===== src/rtl/tanh_grad.sv =====
// tanh backward pass: dx = dy * (1 - y^2) in signed fixed point.
// Three-stage elastic pipeline with a single global stall enable.
module tanh_grad #(
    parameter int unsigned DWIDTH = 16,
    parameter int unsigned FRAC   = 8
) (
    input  logic                     clk,
    input  logic                     xrst,
    input  logic                     in_valid,
    output logic                     in_ready,
    input  logic signed [DWIDTH-1:0] y,
    input  logic signed [DWIDTH-1:0] dy,
    output logic                     out_valid,
    input  logic                     out_ready,
    output logic signed [DWIDTH-1:0] dx
);

    localparam int unsigned PW = 2 * DWIDTH;
    localparam int unsigned GW = DWIDTH + 1;
    localparam int unsigned MW = 2 * DWIDTH + 1;

    localparam logic [PW-1:0]        ONE_SQ = PW'(1) << FRAC;
    localparam logic signed [GW-1:0] ONE_G  = GW'(1) << FRAC;
    localparam logic signed [MW-1:0] DX_MAX = MW'({1'b0, {(DWIDTH-1){1'b1}}});
    localparam logic signed [MW-1:0] DX_MIN = ~DX_MAX;

    logic                     en;
    logic                     v1, v2;
    logic [PW-1:0]            sq1;
    logic signed [DWIDTH-1:0] dy1, dy2;
    logic signed [GW-1:0]     g2;

    logic [PW-1:0]            sq_c;
    logic [PW-1:0]            sh_c;
    logic signed [GW-1:0]     g_c;
    logic signed [MW-1:0]     p_c;
    logic signed [MW-1:0]     ps_c;
    logic signed [DWIDTH-1:0] dx_c;

    assign en       = !out_valid | out_ready;
    assign in_ready = en;

    // y*y is non-negative and always fits the full-width unsigned square
    assign sq_c = PW'(y) * PW'(y);
    assign sh_c = sq1 >> FRAC;

    // Compare before subtracting so large squares cannot wrap into range
    always_comb begin
        g_c = '0;
        if (sh_c < ONE_SQ) begin
            g_c = ONE_G - GW'(sh_c);
        end
    end

    assign p_c  = MW'(dy2) * MW'(g2);
    assign ps_c = p_c >>> FRAC;

    always_comb begin
        dx_c = ps_c[DWIDTH-1:0];
        if (ps_c > DX_MAX) begin
            dx_c = DWIDTH'(DX_MAX);
        end else if (ps_c < DX_MIN) begin
            dx_c = DWIDTH'(DX_MIN);
        end
    end

    // All stages advance together; a full stall freezes data and valids
    always_ff @(posedge clk or negedge xrst) begin
        if (!xrst) begin
            v1        <= 1'b0;
            v2        <= 1'b0;
            out_valid <= 1'b0;
            sq1       <= '0;
            dy1       <= '0;
            dy2       <= '0;
            g2        <= '0;
            dx        <= '0;
        end else if (en) begin
            v1        <= in_valid;
            sq1       <= sq_c;
            dy1       <= dy;
            v2        <= v1;
            g2        <= g_c;
            dy2       <= dy1;
            out_valid <= v2;
            dx        <= dx_c;
        end
    end

endmodule


===== config.mk =====
export PLATFORM = ihp-sg13g2
export DESIGN_NAME = tanh_grad
export DESIGN_NICKNAME = d
export VERILOG_FILES = /design/src/rtl/tanh_grad.sv
export SDC_FILE = /design/constraint.sdc
export NUM_CORES = 2
export LEC_CHECK = 0
export BUFFER_PORTS_ARGS = -buffer_cell sg13g2_buf_2
export CAP_MARGIN = 20
export CORE_UTILIZATION = 45
export CTS_CLUSTER_SIZE = 5
export DETAILED_ROUTE_END_ITERATION = 6
export PLACE_DENSITY_LB_ADDON = 0.08
export SLEW_MARGIN = 40
export SYNTH_ARGS = -nofsm -noshare
export SYNTH_HDL_FRONTEND = slang
export SYNTH_SLANG_ARGS = --single-unit

===== constraint.sdc =====
create_clock -name clk -period 5.3 [get_ports clk]
set_clock_uncertainty 0.05 [all_clocks]
set_input_delay 1.06 -clock clk [delete_from_list [all_inputs] [get_ports clk]]
set_output_delay 1.06 -clock clk [all_outputs]
set_load 0.05 [all_outputs]

==> results.json <==
{
  "status": "finished with violations",
  "violations": "fanout limit",
  "drive_above_1_share_pct": 4.03,
  "synth.top_cell.area_share_pct": 15.3,
  "viasPerCell": 6.55,
  "dp_slack_ns": 0.146,
  "fin_ws_ns": 0.417,
  "drtAntennaViolNets": 0,
  "syn_area_per_cell_um2": 11.3,
  "p_comb_share_pct": 71.6,
  "io_pins": 54,
  "ys_ff_latch": 83,
  "clkPwrFrac_pct": 9.8,
  "critPathLaunchType": "input pin",
  "wl_mm": 93.4,
  "fin_util_pct": 43.9,
  "fin_area_um2": 41700,
  "syn_area_um2": 43300,
  "drv_fanout": 1,
  "clk_latency_ns": 0.23,
  "vdd_drop_max_uv": 41000,
  "fin_crit_ns": 4.88,
  "overflow": 0,
  "place_congestion": 0.536,
  "area_growth_pct": -3.81,
  "antenna_found_initial": 0,
  "grt.total_usage_pct": 10.0,
  "max_cap_viol_count": 0,
  "synth.area.top_cells": "xnor2_1 (15%), dfrbpq_1 (9.4%), nand2_1 (8.3%), o21ai_1 (7.8%), xor2_1 (6.5%)",
  "start_util_pct": 45.7,
  "nWellTaps": 0,
  "die_area_um2": 119000,
  "drt_iter0_markers": 1466,
  "dpl_cell_area_um2": 40800,
  "htreeDepth": 4,
  "tns_ns": 0,
  "hp-class": "register to register",
  "cts_made_buffers": 17,
  "maxSlewHeadroom_pct": 79.2,
  "die_w_um": 345,
  "cp_max_fo": 8,
  "leakagePower_uw": 3.46,
  "clk_pin_slew_ns": 0.02,
  "p_sw_uw": 3310,
  "synthCells": 3837,
  "rows": 81,
  "dp_hpwl_mm": 79.7,
  "cts_tree": "built",
  "seqPwrFrac_pct": 18.6,
  "finalCritPeriodShare_pct": 92.1,
  "ys_warn_count": 1,
  "antennaDiodeCount": 0,
  "final_nets": 3793,
  "p_per_area_nw_per_um2": 169,
  "core_um2": 94900,
  "cp.required_ns": 5.34,
  "grt_max_degree": 17,
  "total_power_uw": 7060,
  "io_buffers": 53,
  "p_int_uw": 3740,
  "grt_pass1_wl_mm": 148,
  "fp.dieH_um": 345,
  "cts_resized": 0,
  "crit_path_end_kind": "register",
  "arrival_ns": 4.92,
  "vias": 24700,
  "setup_viol_count_final": 0,
  "synth_cell_type_count": 39,
  "grt_pass1_vias": 23900,
  "tightest_slew_ns": 0.521,
  "drc": 0,
  "final_hold_viol_count": 0,
  "ys_seq_area_share_pct": 9.38,
  "swShare_pct": 47.0,
  "detail_route.first_pass.iterations": 5,
  "rsz0062_at_grt": "no",
  "post_drt_wl_per_cell_um": 24.8,
  "critical_path_class": "input pin to register",
  "yosys.area.top_type": "xnor2_1",
  "clockRootBuffer": "buf_16",
  "clockBufferDepth": 2,
  "finalMaxSlewViolations": 0,
  "cts_sinks": 83,
  "max_freq_mhz": 205,
  "synth_nets": 3873
}
==> Yosys cell counts (all sizes together) <==
cell type and n:
nand2 517, xnor2 458, buf 449, o21ai 374, nor2 274, a21oi 256, xor2 194, and2 129
a22oi 127, inv 117, nand3 113, nand2b 97, a21o 90, dfrbpq 83, or2 83, nor2b 80
mux2 79, nor3 68, nand4 66, a221oi 63, nand3b 29, nor4 29, or3 26, and3 21
and4 13, or4 2
==> layer usage <==
layer   global-route usage, %  routed length [um]
Metal3                   15.8               40100
Metal4                  0.301                4150
Metal5                      0                  19
Metal2                   25.0               49100
==> repair_timing <==
action,in CTS,in global routing
setup buffers,0,1
setup endpoints to repair,0,3
hold buffers,0,0
==> area by class of cell <==
class | instances | area (um^2)
repair buffers | 350 | 2710
clock inverters | 13 | 70.8
fillers | 6212 | 53200
flip-flops and latches | 83 | 4070
inverters | 117 | 648
multi-input cells | 3188 | 33400
clock buffers | 17 | 771
==> registers in the layout, indices dropped and copies added (netlist names) <==
register   flops
dy1           16
v2             1
dy2           16
out_valid      1
dx            16
sq1           23
g2             9
v1             1
==> power groups by stage <==
stage               logic (uW)  registers, uW  clock network (uW)
floorplan                 4300           1350                   0
global placement          4970           1320                   0
detailed placement        5050           1320                   0
CTS                       5060           1310                 708
global route              5650           1330                 730
finish                    5060           1310                 692
==> final timing paths <==
check                             start  endpoint  slack (ns)  cells after the start
worst max-delay path               y[5]   sq1[21]        0.42                     26
worst min-delay path            sq1[17]   sq1[17]        0.23                      2
worst max register to register  dy2[14]     dx[0]        0.74                     26
worst min register to register  sq1[17]   sq1[17]        0.23                      2
max in group asynchronous          xrst    dx[11]        3.06                      6
min in group asynchronous          xrst    dy2[3]        0.98                      1
==> cells by family after synthesis <==
family,synth area share [%]
simple gates,30.8
compound gates,21.2
xor+xnor,21.8
buf+inv,13.5
flops,9.38
mux,3.31
==> cell usage in the layout, fill, tap and decap left out, types with 23 or more instances in the layout <==
cell type  instances
nand3_1          113
nor4_1            23
a21o_1            90
nand2_2           23
a22oi_1          127
nand2b_1          95
inv_1            124
o21ai_1          374
nor2_1           268
a21oi_1          249
or2_1             83
nand3b_1          29
xor2_1           194
buf_2             78
buf_1            270
and2_1           129
or3_1             26
mux2_1            78
a221oi_1          63
xnor2_1          458
nand4_1           66
nor2b_1           78
nand2_1          494
dfrbpq_1          83
nor3_1            66
==> worst max-delay path, stage by stage <==
cell      delay (ns)
buf_2           0.10
buf_1           0.18
buf_1           0.21
buf_1           0.15
nand2_1         0.16
nor3_1          0.34
xnor2_1         0.26
xnor2_1         0.18
xor2_1          0.15
a221oi_1        0.24
o21ai_1         0.11
a221oi_1        0.20
nand2_1         0.14
a221oi_1        0.16
buf_2           0.14
nor2b_1         0.13
a21oi_1         0.06
a21oi_2         0.13
a221oi_1        0.10
nand2b_1        0.13
a21oi_1         0.08
a21oi_1         0.08
a21oi_1         0.15
a21oi_1         0.11
xnor2_1         0.11
o21ai_1         0.08
==> stage by stage <==
stage / std cells / hold WS, ns
after floorplan: 3837 / 0.212
after global placement: 3737 / 0.218
after detailed placement: 3737 / 0.227
after CTS: 3767 / 0.228
after global routing: 3768 / 0.242
final: 3768 / 0.231
Note: power is estimated with default switching activity, not from simulation.
